<file path="config.mk">
export PLATFORM = ihp-sg13g2
export DESIGN_NAME = io_bus_master
export DESIGN_NICKNAME = d
export VERILOG_FILES = /design/src/rtl/io_bus_master.sv
export SDC_FILE = /design/constraint.sdc
export NUM_CORES = 1
export LEC_CHECK = 0
export ABC_AREA = 1
export ABC_CLOCK_PERIOD_IN_PS = 1650
export BUFFER_PORTS_ARGS = -buffer_cell sg13g2_buf_2
export CAP_MARGIN = 20
export CORE_AREA = 18 18 391 394
export DETAILED_ROUTE_END_ITERATION = 12
export DIE_AREA = 0 0 409 412
export GPL_TIMING_DRIVEN = 0
export PLACE_DENSITY = 0.64
export SLEW_MARGIN = 10
export SYNTH_ARGS = -nofsm -noshare
export SYNTH_HDL_FRONTEND = slang
export SYNTH_SLANG_ARGS = --single-unit
export TNS_END_PERCENT = 20
</file>
<file path="constraint.sdc">
create_clock -name clk -period 1.65 [get_ports clk]
set_input_delay 0.2475 -clock clk [delete_from_list [all_inputs] [get_ports clk]]
set_output_delay 0.2475 -clock clk [all_outputs]
set_load 0.005 [all_outputs]
</file>
<file path="src/rtl/io_bus_master.sv">
// io_bus_master: core-side master for the memory-mapped IO system bus.
// Core requests are queued in a small FIFO. They are issued one at a time as
// single-cycle n2m pulses. Load data is extracted from the returned bus line,
// and each request gets one tagged response, returned in request order.
// Optional feature: define IO_BUS_MASTER_TIMEOUT_EN to bound the read wait to
// TIMEOUT_CYCLES cycles; a timed-out read returns resp_error=1.
module io_bus_master #(
    parameter int ADDRESS_WIDTH  = 32,
    parameter int DATA_WIDTH     = 32,
    parameter int BUS_WIDTH      = 512,
    parameter int FIFO_DEPTH     = 4,
    parameter int TAG_WIDTH      = 6,
    parameter int TIMEOUT_CYCLES = 1024
) (
    input  logic                     clk,
    input  logic                     reset,
    input  logic                     req_valid,
    output logic                     req_ready,
    input  logic                     req_is_write,
    input  logic [ADDRESS_WIDTH-1:0] req_address,
    input  logic [DATA_WIDTH-1:0]    req_data,
    input  logic [TAG_WIDTH-1:0]     req_tag,
    output logic                     resp_valid,
    input  logic                     resp_ready,
    output logic [TAG_WIDTH-1:0]     resp_tag,
    output logic                     resp_is_write,
    output logic [DATA_WIDTH-1:0]    resp_data,
    output logic                     resp_error,
    output logic [ADDRESS_WIDTH-1:0] n2m_request_address,
    output logic [BUS_WIDTH-1:0]     n2m_request_data,
    output logic                     n2m_request_read,
    output logic                     n2m_request_write,
    output logic                     mc_avail_o,
    input  logic                     m2n_request_available,
    input  logic                     m2n_response_valid,
    input  logic [ADDRESS_WIDTH-1:0] m2n_response_address,
    input  logic [BUS_WIDTH-1:0]     m2n_response_data
);
    localparam int WORDS = BUS_WIDTH / DATA_WIDTH;
    localparam int IDX_W = (WORDS > 1) ? $clog2(WORDS) : 1;
    localparam int OFS   = $clog2(DATA_WIDTH / 8);
    localparam int PTR_W = $clog2(FIFO_DEPTH);

    typedef struct packed {
        logic                     is_write;
        logic [ADDRESS_WIDTH-1:0] addr;
        logic [DATA_WIDTH-1:0]    data;
        logic [TAG_WIDTH-1:0]     tag;
    } req_t;

    typedef enum logic [1:0] {S_IDLE, S_ISSUE, S_WAIT, S_RESP} state_t;

    req_t                r_fifo [FIFO_DEPTH];
    logic [PTR_W-1:0]    r_wr_ptr, r_rd_ptr;
    logic [PTR_W:0]      r_count;
    logic                r_up;
    state_t              r_state;
    req_t                r_cur;
    logic [TAG_WIDTH-1:0]  r_resp_tag;
    logic                  r_resp_is_write;
    logic [DATA_WIDTH-1:0] r_resp_data;
    logic                  r_resp_error;

    logic w_empty, w_full, w_push, w_pop;
    req_t w_head;
    logic [IDX_W-1:0] w_idx;
    logic [WORDS-1:0][DATA_WIDTH-1:0] w_resp_words;

    assign w_empty   = (r_count == '0);
    assign w_full    = (r_count == (PTR_W+1)'(FIFO_DEPTH));
    // r_up keeps req_ready low while reset is held and for the first edge after
    assign req_ready = r_up & ~w_full;
    assign w_push    = req_valid & req_ready;
    assign w_pop     = (r_state == S_IDLE) & ~w_empty;
    assign w_head    = r_fifo[r_rd_ptr];

    assign w_idx        = r_cur.addr[OFS +: IDX_W];
    assign w_resp_words = m2n_response_data;

    assign resp_valid          = (r_state == S_RESP);
    assign resp_tag            = r_resp_tag;
    assign resp_is_write       = r_resp_is_write;
    assign resp_data           = r_resp_data;
    assign resp_error          = r_resp_error;
    assign n2m_request_address = r_cur.addr;
    assign n2m_request_data    = {WORDS{r_cur.data}};
    assign n2m_request_read    = (r_state == S_ISSUE) & m2n_request_available & ~r_cur.is_write;
    assign n2m_request_write   = (r_state == S_ISSUE) & m2n_request_available &  r_cur.is_write;
    assign mc_avail_o          = (r_state == S_WAIT);

    // The echoed response address carries nothing the master needs.
    logic w_unused_ok;
`ifdef IO_BUS_MASTER_TIMEOUT_EN
    assign w_unused_ok = ^m2n_response_address;
`else
    assign w_unused_ok = ^m2n_response_address ^ (TIMEOUT_CYCLES != 0);
`endif

    // Request queue payload; no reset needed, occupancy is tracked by r_count
    always_ff @(posedge clk) begin
        if (w_push) r_fifo[r_wr_ptr] <= '{req_is_write, req_address, req_data, req_tag};
    end

    // Queue pointers and occupancy; push and pop may coincide in one cycle
    always_ff @(posedge clk or negedge reset) begin
        if (!reset) begin
            r_wr_ptr <= '0;
            r_rd_ptr <= '0;
            r_count  <= '0;
            r_up     <= 1'b0;
        end else begin
            r_up <= 1'b1;
            if (w_push) r_wr_ptr <= r_wr_ptr + 1'b1;
            if (w_pop)  r_rd_ptr <= r_rd_ptr + 1'b1;
            case ({w_push, w_pop})
                2'b10:   r_count <= r_count + 1'b1;
                2'b01:   r_count <= r_count - 1'b1;
                default: r_count <= r_count;
            endcase
        end
    end

`ifdef IO_BUS_MASTER_TIMEOUT_EN
    localparam int CNT_W = $clog2(TIMEOUT_CYCLES + 1);
    logic [CNT_W-1:0] r_to_cnt;
`endif

    // Bus sequencer: one outstanding request, registered response fields
    always_ff @(posedge clk or negedge reset) begin
        if (!reset) begin
            r_state         <= S_IDLE;
            r_cur           <= '0;
            r_resp_tag      <= '0;
            r_resp_is_write <= 1'b0;
            r_resp_data     <= '0;
            r_resp_error    <= 1'b0;
`ifdef IO_BUS_MASTER_TIMEOUT_EN
            r_to_cnt        <= '0;
`endif
        end else begin
            case (r_state)
                S_IDLE: begin
                    if (w_pop) begin
                        if (w_head.addr[1:0] != 2'b00) begin
                            // misaligned: answer with an error, never touch the bus
                            r_resp_tag      <= w_head.tag;
                            r_resp_is_write <= w_head.is_write;
                            r_resp_data     <= '0;
                            r_resp_error    <= 1'b1;
                            r_state         <= S_RESP;
                        end else begin
                            r_cur   <= w_head;
                            r_state <= S_ISSUE;
                        end
                    end
                end
                S_ISSUE: begin
                    if (m2n_request_available) begin
                        r_resp_tag      <= r_cur.tag;
                        r_resp_is_write <= r_cur.is_write;
                        r_resp_data     <= '0;
                        r_resp_error    <= 1'b0;
                        // writes are posted; reads wait for the line
                        r_state         <= r_cur.is_write ? S_RESP : S_WAIT;
`ifdef IO_BUS_MASTER_TIMEOUT_EN
                        r_to_cnt        <= '0;
`endif
                    end
                end
                S_WAIT: begin
                    if (m2n_response_valid) begin
                        r_resp_data  <= w_resp_words[w_idx];
                        r_resp_error <= 1'b0;
                        r_state      <= S_RESP;
`ifdef IO_BUS_MASTER_TIMEOUT_EN
                    end else if (r_to_cnt == CNT_W'(TIMEOUT_CYCLES - 1)) begin
                        // last allowed wait cycle passed without data
                        r_resp_data  <= '0;
                        r_resp_error <= 1'b1;
                        r_state      <= S_RESP;
                    end else begin
                        r_to_cnt <= r_to_cnt + 1'b1;
`endif
                    end
                end
                S_RESP: begin
                    if (resp_ready) r_state <= S_IDLE;
                end
                default: r_state <= S_IDLE;
            endcase
        end
    end
endmodule
</file>
==> flow_summary_export.csv, run 1 <==
group,metric,value,unit
cts,clk-insertion-delay-late,0.30,ns
floorplanning,die_w,409,um
sta,finalHoldViolCount,0,
floorplanning,floorplan.initialDensity,0.351,
sta,fin_crit_sh,0.987,
placement,gp_congestion,0.623,
layout,final_nets,6461,
synth,seq_area_frac_synth,0.405,
worst_setup_path,crit_family,"simple AND/OR/NAND/NOR gates",
synth,synth_commonest_cells,"nand2_1 (816), buf_1 (601), o21ai_1 (552), inv_1 (499), dfrbpq_1 (405)",
layout,postLayoutCellArea,68200,um^2
grt,grt_usage,0.148,
placement,dpl-instance-area,64200,um^2
placement,hpwl,174,mm
detailed_routing,wl_metal3,93.3,mm
placement,port_buffers,1177,
worst_setup_path,reg2regPathDepth,11,
floorplanning,die_y,412,um
detailed_routing,route.detailed.drc,0,
detailed_routing,drtAntennaViolNets,0,
sta,slew_headroom,0.845,
layout,drive_gt1_frac,0.279,
sta,fin_ws,0.0212,ns
synth,synth-seq-cells,405,
min_path,hold_class,"in2reg",
cts,clockBufferDepth,3,
grt,grt_pass1_vias,31300,
job,maxCapViolCount,0,
pwr,power_density,819,nW/um^2
detailed_routing,dr.first_iter.drc_count,2355,
worst_setup_path,slowest_delay,0.25,ns
layout,finalNonFillerCells,5844,
grt,gr-total-overflow,0,
layout,post-route-util,0.489,
min_path,worst_hold_path.num_cells,3,
sta,tightest_slew,0.388,ns
sta,tns,0,ns
synth,yosysMostFrequentCell,"nand2_1",
sta,drv_fanout,0,
floorplanning,pin_count,1210,
layout,fillers,8853,
sta,drv_slew,0,
cts,h-tree-depth,3,
worst_setup_path,critPathRequiredTime,1.82,ns
worst_setup_path,cp_cell_sequence,"buf_4, buf_8, buf_2, buf_2, buf_2, nand3_1, nand3_1, nand3_1, nand2_1, nand2_2, nand2_1",
grt,grt_max_degree,9,
floorplanning,taps,0,
layout,n_antenna_cell,0,
placement,dp_slack,-0.590,ns
sta,setup_viol,0,
synth,yosysWarnings,1,
worst_setup_path,path_buf_inv,5,
floorplanning,core_area,139000,um^2
cts,numClockSinks,405,
detailed_routing,wl_per_cell,34.6,um
min_path,whs_endpoint,"r_fifo[0][19]",
pwr,p_total,55.8,mW
detailed_routing,wl,202,mm
worst_setup_path,slowest_stage,"nand3_1",
sta,layout_min_cycle_time,1.63,ns
cts,cts_tree,"done",
worst_setup_path,path_class,"reg2reg",
detailed_routing,wl_metal4,15.3,mm
sta,max_freq,614,MHz
synth,ys_types,27,
synth,syn_inst,3969,
placement,post-place-cells,5767,
grt,antenna_found_initial,0,
worst_setup_path,r2r-end,"resp_data[7]",
sta,whs,0.190,ns
synth,synth_area_per_cell,12.3,um^2
status,run_status,"completed",
grt,grt_first_pass_wirelength,274,mm
worst_setup_path,worstPathMaxFanout,8,
cts,clkSlewWorstSetupHoldPaths,0.03,ns
floorplanning,die-area,169000,um^2
min_path,min_from,"req_data[13]",
pwr,ir_drop,0.0206,V
worst_setup_path,cp.arrival,1.80,ns
detailed_routing,wirelength_metal2,92.6,mm
synth,synth_top_area_frac,0.405,
sta,finalClockSkew,0.00770,ns
floorplanning,rows,99,
sta,rsz0062_at_grt,"true",
cts,cts_root_buf,"buf_16",
cts,cts_buffers,60,
synth,synth_ff_type,"dfrbpq_1",
synth,synth.area.top_cells,"dfrbpq_1 (41%), nand2_1 (12%), o21ai_1 (10%), buf_1 (8.9%), nand3_1 (5.8%)",
detailed_routing,viasPerCell,5.49,
worst_setup_path,r2r_start,"n2m_request_address[2]",
worst_setup_path,cp-start-kind,"flip-flop",
worst_setup_path,crit_path_end_kind,"flip-flop",
worst_setup_path,reg2reg_slack,0.02,ns
cts,holdBufCountCts,0,
synth,synth_area_leader_cell,"dfrbpq_1",
layout,area_growth,39.3,%
detailed_routing,drt_first_pass_iters,6,
synth,syn_area,49000,um^2
pwr,p_leak,4810,nW
detailed_routing,dr_total_vias,32100,
## placed cells by master (no fill, tap or decap), types with 3 or more instances in the layout
master,instances
nor2_2,3
a21oi_1,168
inv_2,5
dfrbpq_2,3
buf_1,799
tiehi,285
nand3_1,315
buf_4,104
buf_2,1330
a22oi_1,7
nand2_2,27
o21ai_1,552
xnor2_1,4
nand2_1,801
buf_8,81
nor3_1,10
nand3b_1,22
inv_4,3
nor2_1,143
nand2b_1,166
dfrbpq_1,402
buf_16,71
inv_1,499
nor2b_1,36
## what timing repair did
| item | 4_1_cts | 5_1_grt |
|---|---|---|
| gates resized for setup | 154 | 116 |
| endpoints found under the setup margin | 408 | 324 |
| pin swaps | 10 | 26 |
| setup buffers | 6 | 5 |
## power breakdown
part | internal, mW | switching (mW)
Sequential | 19.1 | 1.37
Combinational | 11.3 | 15.2
Clock | 5.77 | 3.06
Total | 36.2 | 19.6
## state kept, by name, indices dropped and copies added, names as in the netlist
name and count:
n2m_request_address 32, n2m_request_data 32, r_count 3, r_cur 7, r_fifo 284, r_rd_ptr 2, r_state 2, r_up 1
r_wr_ptr 2, resp_data 32, resp_error 1, resp_is_write 1, resp_tag 6
## layout make-up
cell class / count / area, um^2 / area share
multi-input cells: 2262 / 19000 / 0.279
flip-flops and latches: 405 / 19800 / 0.291
clock buffers: 66 / 2970 / 0.0436
inverters: 507 / 2790 / 0.0408
tie cells: 285 / 2070 / 0.0303
plain buffers: 794 / 7480 / 0.110
repair buffers: 1525 / 14100 / 0.206
## worst min-delay path: cells and delay by family
kind / cells / cell delay [ns]
AOI/OAI and AO/OA: 1 / 0.07
buffers and inverters: 2 / 0.13
## worst max path at each step
stage | endpoint | from | cells after the start
2_1_floorplan | n2m_request_address[12] | r_rd_ptr[0] | 13
3_3_place_gp | n2m_request_address[6] | reset | 1
3_5_place_dp | resp_data[9] | n2m_request_address[2] | 12
4_1_cts | n2m_request_data[31] | r_rd_ptr[0] | 12
5_1_grt | resp_data[7] | n2m_request_address[2] | 11
6_report | resp_data[7] | n2m_request_address[2] | 11
## routing by layer
layer   global-route usage  part of all wire
Metal2               0.338              0.46
Metal3               0.246              0.46
Metal4              0.0146             0.076
Metal5             0.00178            0.0056
## cells by family (layout without fill, tap and decap cells)
kind of cell	Yosys count	in the layout	share of synthesized area
xor gates and xnor gates	6	6	0.00178
and+or+nand+nor	1527	1527	0.250
other	1	285	0.000148
buffers and inverters	1301	2892	0.207
AOI/OAI and AO/OA	729	729	0.136
DFF	405	405	0.405
No activity file was read; power rests on OpenSTA's default activity.
==> run 2, diff against run 1 <==
Settings changed: ABC_AREA 1 to unset, CORE_AREA 18 18 391 394 to 18 18 393 396, DIE_AREA 0 0 409 412 to 0 0 411 414, PLACE_DENSITY 0.64 to 0.59.
==> flow_summary_export.csv, run 2 <==
group,metric,value,unit
status,run_status,"completed",
pwr,p_leak,5480,nW
grt,antenna_found_initial,3,
sta,drv_slew,0,
detailed_routing,drtAntennaViolNets,0,
worst_setup_path,crit_top_cell,"buf_4",
layout,largest_register_ffs,284,
worst_setup_path,cp-start-kind,"flip-flop",
detailed_routing,wl,151,mm
min_path,hold_class,"in2reg",
worst_setup_path,reg2reg_slack,0.04,ns
sta,setup_viol,0,
detailed_routing,drt_first_pass_iters,5,
cts,clockBufferDepth,3,
cts,cts_tree,"done",
cts,holdBufCountCts,0,
layout,mostFrequentLayoutCells,"buf_2 (1225), buf_1 (677), dfrbpq_1 (405)",
synth,syn_area,42500,um^2
worst_setup_path,path_buf_inv,4,
layout,final_nets,4178,
floorplanning,die_y,414,um
placement,gp_congestion,0.693,
detailed_routing,route.detailed.drc,0,
worst_setup_path,crit_family,"buffers and inverters",
placement,port_buffers,1177,
synth,yosysWarnings,1,
cts,h-tree-depth,3,
sta,max_freq,620,MHz
worst_setup_path,cp_cell_sequence,"buf_8, buf_4, buf_4, buf_2, mux4_1, a22oi_1, nand2_1, a21o_1",
synth,synth_ff_type,"dfrbpq_1",
cts,numClockSinks,405,
synth,yosysMostFrequentCell,"buf_1",
synth,seq_area_frac_synth,0.467,
synth,synth-seq-cells,405,
layout,finalNonFillerCells,3561,
grt,gr-total-overflow,0,
synth,synth_area_leader_cell,"dfrbpq_1",
pwr,ir_drop,0.0151,V
sta,layout_min_cycle_time,1.61,ns
floorplanning,taps,0,
synth,synth.area.top_cells,"dfrbpq_1 (47%), mux4_1 (18%), mux2_1 (16%), buf_1 (9.6%), buf_16 (2.3%)",
sta,drv_fanout,0,
synth,syn_inst,1833,
detailed_routing,dr.first_iter.drc_count,1095,
worst_setup_path,slowest_stage,"mux4_1",
layout,drive_gt1_frac,0.405,
placement,post-place-cells,3493,
floorplanning,die_w,411,um
sta,slew_headroom,0.827,
sta,fin_crit_sh,0.977,
placement,hpwl,130,mm
synth,synth_area_per_cell,23.2,um^2
layout,area_growth,41.9,%
cts,clkSlewWorstSetupHoldPaths,0.03,ns
layout,n_antenna_cell,0,
detailed_routing,viasPerCell,5.39,
detailed_routing,wl_per_cell,42.3,um
sta,whs,0.168,ns
layout,layout_commonest_cell,"buf_2",
floorplanning,die-area,170000,um^2
worst_setup_path,crit_path_end_kind,"flip-flop",
sta,finalClockSkew,0.0101,ns
worst_setup_path,cp.arrival,1.79,ns
worst_setup_path,worstPathMaxFanout,8,
sta,tightest_slew,0.433,ns
floorplanning,pin_count,1210,
cts,cts_root_buf,"buf_16",
worst_setup_path,path_class,"reg2reg",
pwr,power_density,912,nW/um^2
synth,synth_top_area_frac,0.467,
synth,synth_commonest_cells,"buf_1 (563), dfrbpq_1 (405), mux2_1 (367), mux4_1 (198), a22oi_1 (64)",
floorplanning,core_area,140000,um^2
grt,grt_max_degree,9,
grt,grt_first_pass_wirelength,200,mm
grt,grt_usage,0.110,
synth,ys_types,33,
sta,rsz0062_at_grt,"true",
worst_setup_path,critPathRequiredTime,1.83,ns
cts,cts_buffers,60,
sta,finalHoldViolCount,0,
cts,clk-insertion-delay-late,0.30,ns
grt,grt_pass1_vias,20300,
floorplanning,floorplan.initialDensity,0.304,
detailed_routing,dr_total_vias,19200,
floorplanning,rows,99,
job,maxCapViolCount,0,
worst_setup_path,slowest_delay,0.33,ns
layout,largest-register,"r_fifo",
-- run 2: cell type report --
type / instances / area (um^2)
clock buffers: 66 / 2970
inverters: 7 / 39.9
fillers: 8279 / 79800
flip-flops and latches: 405 / 19800
plain buffers: 661 / 6480
tie cells: 285 / 2070
repair buffers: 1378 / 12700
multi-input cells: 759 / 16200
-- run 2: repair_timing --
action                     4_1_cts  5_1_grt
pin swaps                        4        5
setup buffers                    1        1
gates resized for setup         98       60
setup endpoints to repair      174      254
-- run 2: stage by stage --
stage	util	TNS, ns	area, um^2	power, mW	worst slack [ns]
final	0.431	0	60300	55.0	0.0373
after global routing	0.431	-0.0381	60300	57.6	-0.0347
after CTS	0.428	-0.0659	60000	55.2	-0.0445
after detailed placement	0.405	-99.47	56700	46.0	-0.928
after global placement	0.394	-77.37	55300	44.8	-0.787
after floorplan	-	0	44600	35.6	0.456
-- run 2: worst reg2reg max path: stages, from the launching register on --
cell      delay, ns
dfrbpq_1       0.20
buf_8          0.10
buf_4          0.14
buf_4          0.14
buf_2          0.24
mux4_1         0.34
a22oi_1        0.12
nand2_1        0.10
a21o_1         0.12
-- run 2: logic make-up after synthesis --
family | synth area share
DFF | 0.467
other | 0.000171
and+or+nand+nor | 0.0152
xor gates and xnor gates | 0.00205
muxes | 0.335
buffers and inverters | 0.152
AOI/OAI and AO/OA | 0.0296
-- run 2: report_power, final --
group          total [mW]  internal, mW  switching (mW)
clock network        8.78          5.76            3.01
registers            21.3          19.7            1.51
logic                25.0          14.9            10.0
total                55.0          40.5            14.5
-- run 2: worst paths after layout --
check,end,start,cells past startpoint
max in group asynchronous,resp_tag[0],reset,5
min in group asynchronous,resp_data[31],reset,2
min,r_fifo[1][62],req_address[24],2
max,resp_data[10],n2m_request_address[4],8
max reg2reg,resp_data[10],n2m_request_address[4],8
min reg2reg,n2m_request_address[0],n2m_request_address[0],1
-- run 2: layer usage --
metal	vias up	wire [um]	GRT usage
Metal4	26	3880	0.00224
Metal3	393	71600	0.192
Metal5	-	473	0.000593
Metal2	8944	74600	0.249
Metal1	9842	-	-
==> run 3, diff against run 2 <==
Settings changed: ABC_CLOCK_PERIOD_IN_PS 1650 to 1300, CORE_AREA 18 18 393 396 to 18 18 398 401, DIE_AREA 0 0 411 414 to 0 0 416 419, PLACE_DENSITY 0.59 to 0.6.
Clock period 1.65 ns to 1.3 ns, I/O delays scaled along.
==> flow_summary_export.csv, run 3 (synthesis gave the netlist of run 2 again) <==
group,metric,value,unit
job,maxCapViolCount,0,
floorplanning,pin_count,1210,
pwr,ir_drop,0.0248,V
floorplanning,taps,0,
layout,largest_register_ffs,284,
grt,grt_first_pass_wirelength,195,mm
cts,cts_buffers,60,
cts,numClockSinks,405,
detailed_routing,wl_metal3,69.5,mm
min_path,hold_class,"in2reg",
grt,grt_max_degree,9,
detailed_routing,viasPerCell,5.40,
sta,fin_ws,-0.0251,ns
layout,layout_commonest_cell,"buf_2",
placement,gp_congestion,0.597,
floorplanning,die-area,174000,um^2
floorplanning,die_y,419,um
worst_setup_path,critPathRequiredTime,1.49,ns
floorplanning,rows,101,
sta,setup_viol,10,
sta,finalHoldViolCount,0,
worst_setup_path,cp-start-kind,"flip-flop",
detailed_routing,drt_first_pass_iters,4,
placement,dp_slack,-1.38,ns
layout,area_growth,50.3,%
layout,largest-register,"r_fifo",
worst_setup_path,critPathLaunch,"n2m_request_address[4]",
cts,cts_tree,"done",
sta,layout_min_cycle_time,1.33,ns
grt,grt_pass1_vias,20400,
worst_setup_path,path_buf_inv,5,
min_path,min_from,"req_address[3]",
status,violations,"negative setup slack",
worst_setup_path,worstPathMaxFanout,8,
cts,clk-insertion-delay-late,0.30,ns
floorplanning,die_w,416,um
grt,gr-total-overflow,0,
detailed_routing,wl_per_cell,40.8,um
layout,drive_gt1_frac,0.428,
cts,h-tree-depth,3,
layout,n_antenna_cell,0,
floorplanning,floorplan.initialDensity,0.293,
sta,rsz0062_at_grt,"true",
cts,cts_root_buf,"buf_16",
detailed_routing,drtAntennaViolNets,0,
sta,drv_fanout,0,
sta,finalClockSkew,0.0139,ns
worst_setup_path,crit_family,"buffers and inverters",
placement,hpwl,126,mm
pwr,p_leak,5660,nW
layout,final_nets,4252,
placement,port_buffers,1177,
worst_setup_path,slowest_stage,"mux4_1",
detailed_routing,wirelength_metal2,74.2,mm
detailed_routing,wl_metal4,4.44,mm
worst_setup_path,slowest_delay,0.27,ns
layout,postLayoutCellArea,63900,um^2
layout,mostFrequentLayoutCells,"buf_2 (1235), buf_1 (663), dfrbpq_1 (394)",
grt,antenna_found_initial,1,
detailed_routing,dr_total_vias,19600,
floorplanning,core_area,145000,um^2
worst_setup_path,path_class,"reg2reg",
sta,fin_crit_sh,1.02,
sta,slew_headroom,0.863,
cts,clockBufferDepth,3,
worst_setup_path,crit_path_end_kind,"flip-flop",
detailed_routing,dr.first_iter.drc_count,1025,
worst_setup_path,cp_cell_sequence,"buf_8, buf_16, buf_16, buf_16, buf_1, mux4_1, a22oi_1, nand2_1, a21o_1",
worst_setup_path,cp.arrival,1.51,ns
detailed_routing,wl,148,mm
sta,tightest_slew,0.343,ns
grt,grt_usage,0.103,
sta,max_freq,755,MHz
detailed_routing,route.detailed.drc,0,
cts,holdBufCountCts,0,
status,run_status,"finished, violations left",
cts,clkSlewWorstSetupHoldPaths,0.03,ns
placement,dpl-instance-area,56700,um^2
worst_setup_path,r2r_start,"n2m_request_address[4]",
worst_setup_path,crit_top_cell,"buf_16",
sta,drv_slew,0,
pwr,power_density,1150,nW/um^2
-- run 3: changes by cell type in the layout (fill, tap and decap cells not counted), moves of 11 or more --
cell / delta
dfrbpq_2: +11
buf_4: -36
dfrbpq_1: -11
buf_16: +62
buf_8: +52
buf_1: -14
-- run 3: worst paths after layout --
path,to,slack [ns],cells past startpoint
max,resp_data[20],-0.03,9
min,r_fifo[3][41],0.11,2
max reg2reg,resp_data[20],-0.03,9
min reg2reg,n2m_request_address[1],0.27,1
max in group asynchronous,resp_data[14],0.13,4
min in group asynchronous,r_state[1],0.39,2
-- run 3: repair_timing --
item / 4_1_cts / 5_1_grt
pin swaps: 37 / 30
gates resized for setup: 377 / 121
setup buffers: 34 / 49
setup endpoints to repair: 463 / 500
-- run 3: layout make-up --
type / count / area, um^2
plain buffers: 656 / 7050
clock buffers: 66 / 2970
fillers: 8455 / 81000
inverters: 7 / 41.7
multi-input cells: 759 / 16300
flip-flops and latches: 405 / 19900
tie cells: 285 / 2070
repair buffers: 1457 / 15600
-- run 3: power by group --
part | internal, mW | switching (mW)
Clock | 7.32 | 3.87
Combinational | 21.9 | 13.1
Sequential | 25.1 | 1.97
Total | 54.3 | 19.0
-- run 3: through the flow --
step	hold slack, ns	setup TNS, ns	cells	utilization	power (mW)
2_1_floorplan	0.252	0	2117	-	45.2
3_3_place_gp	0.263	-134.60	3294	0.381	56.6
3_5_place_dp	0.264	-232.19	3496	0.391	58.3
4_1_cts	0.0135	-2.04	3593	0.432	72.4
5_1_grt	0.00899	-4.07	3635	0.441	76.5
6_report	0.109	-0.157	3635	0.441	73.2
-- run 3: per-layer routing --
layer / vias to the layer above / part of all wire / track usage
Metal2: 9163 / 0.50 / 0.235
Metal5: - / 0.00077 / 0.000156
Metal3: 452 / 0.47 / 0.177
Metal1: 10000 / - / -
Metal4: 14 / 0.030 / 0.00518
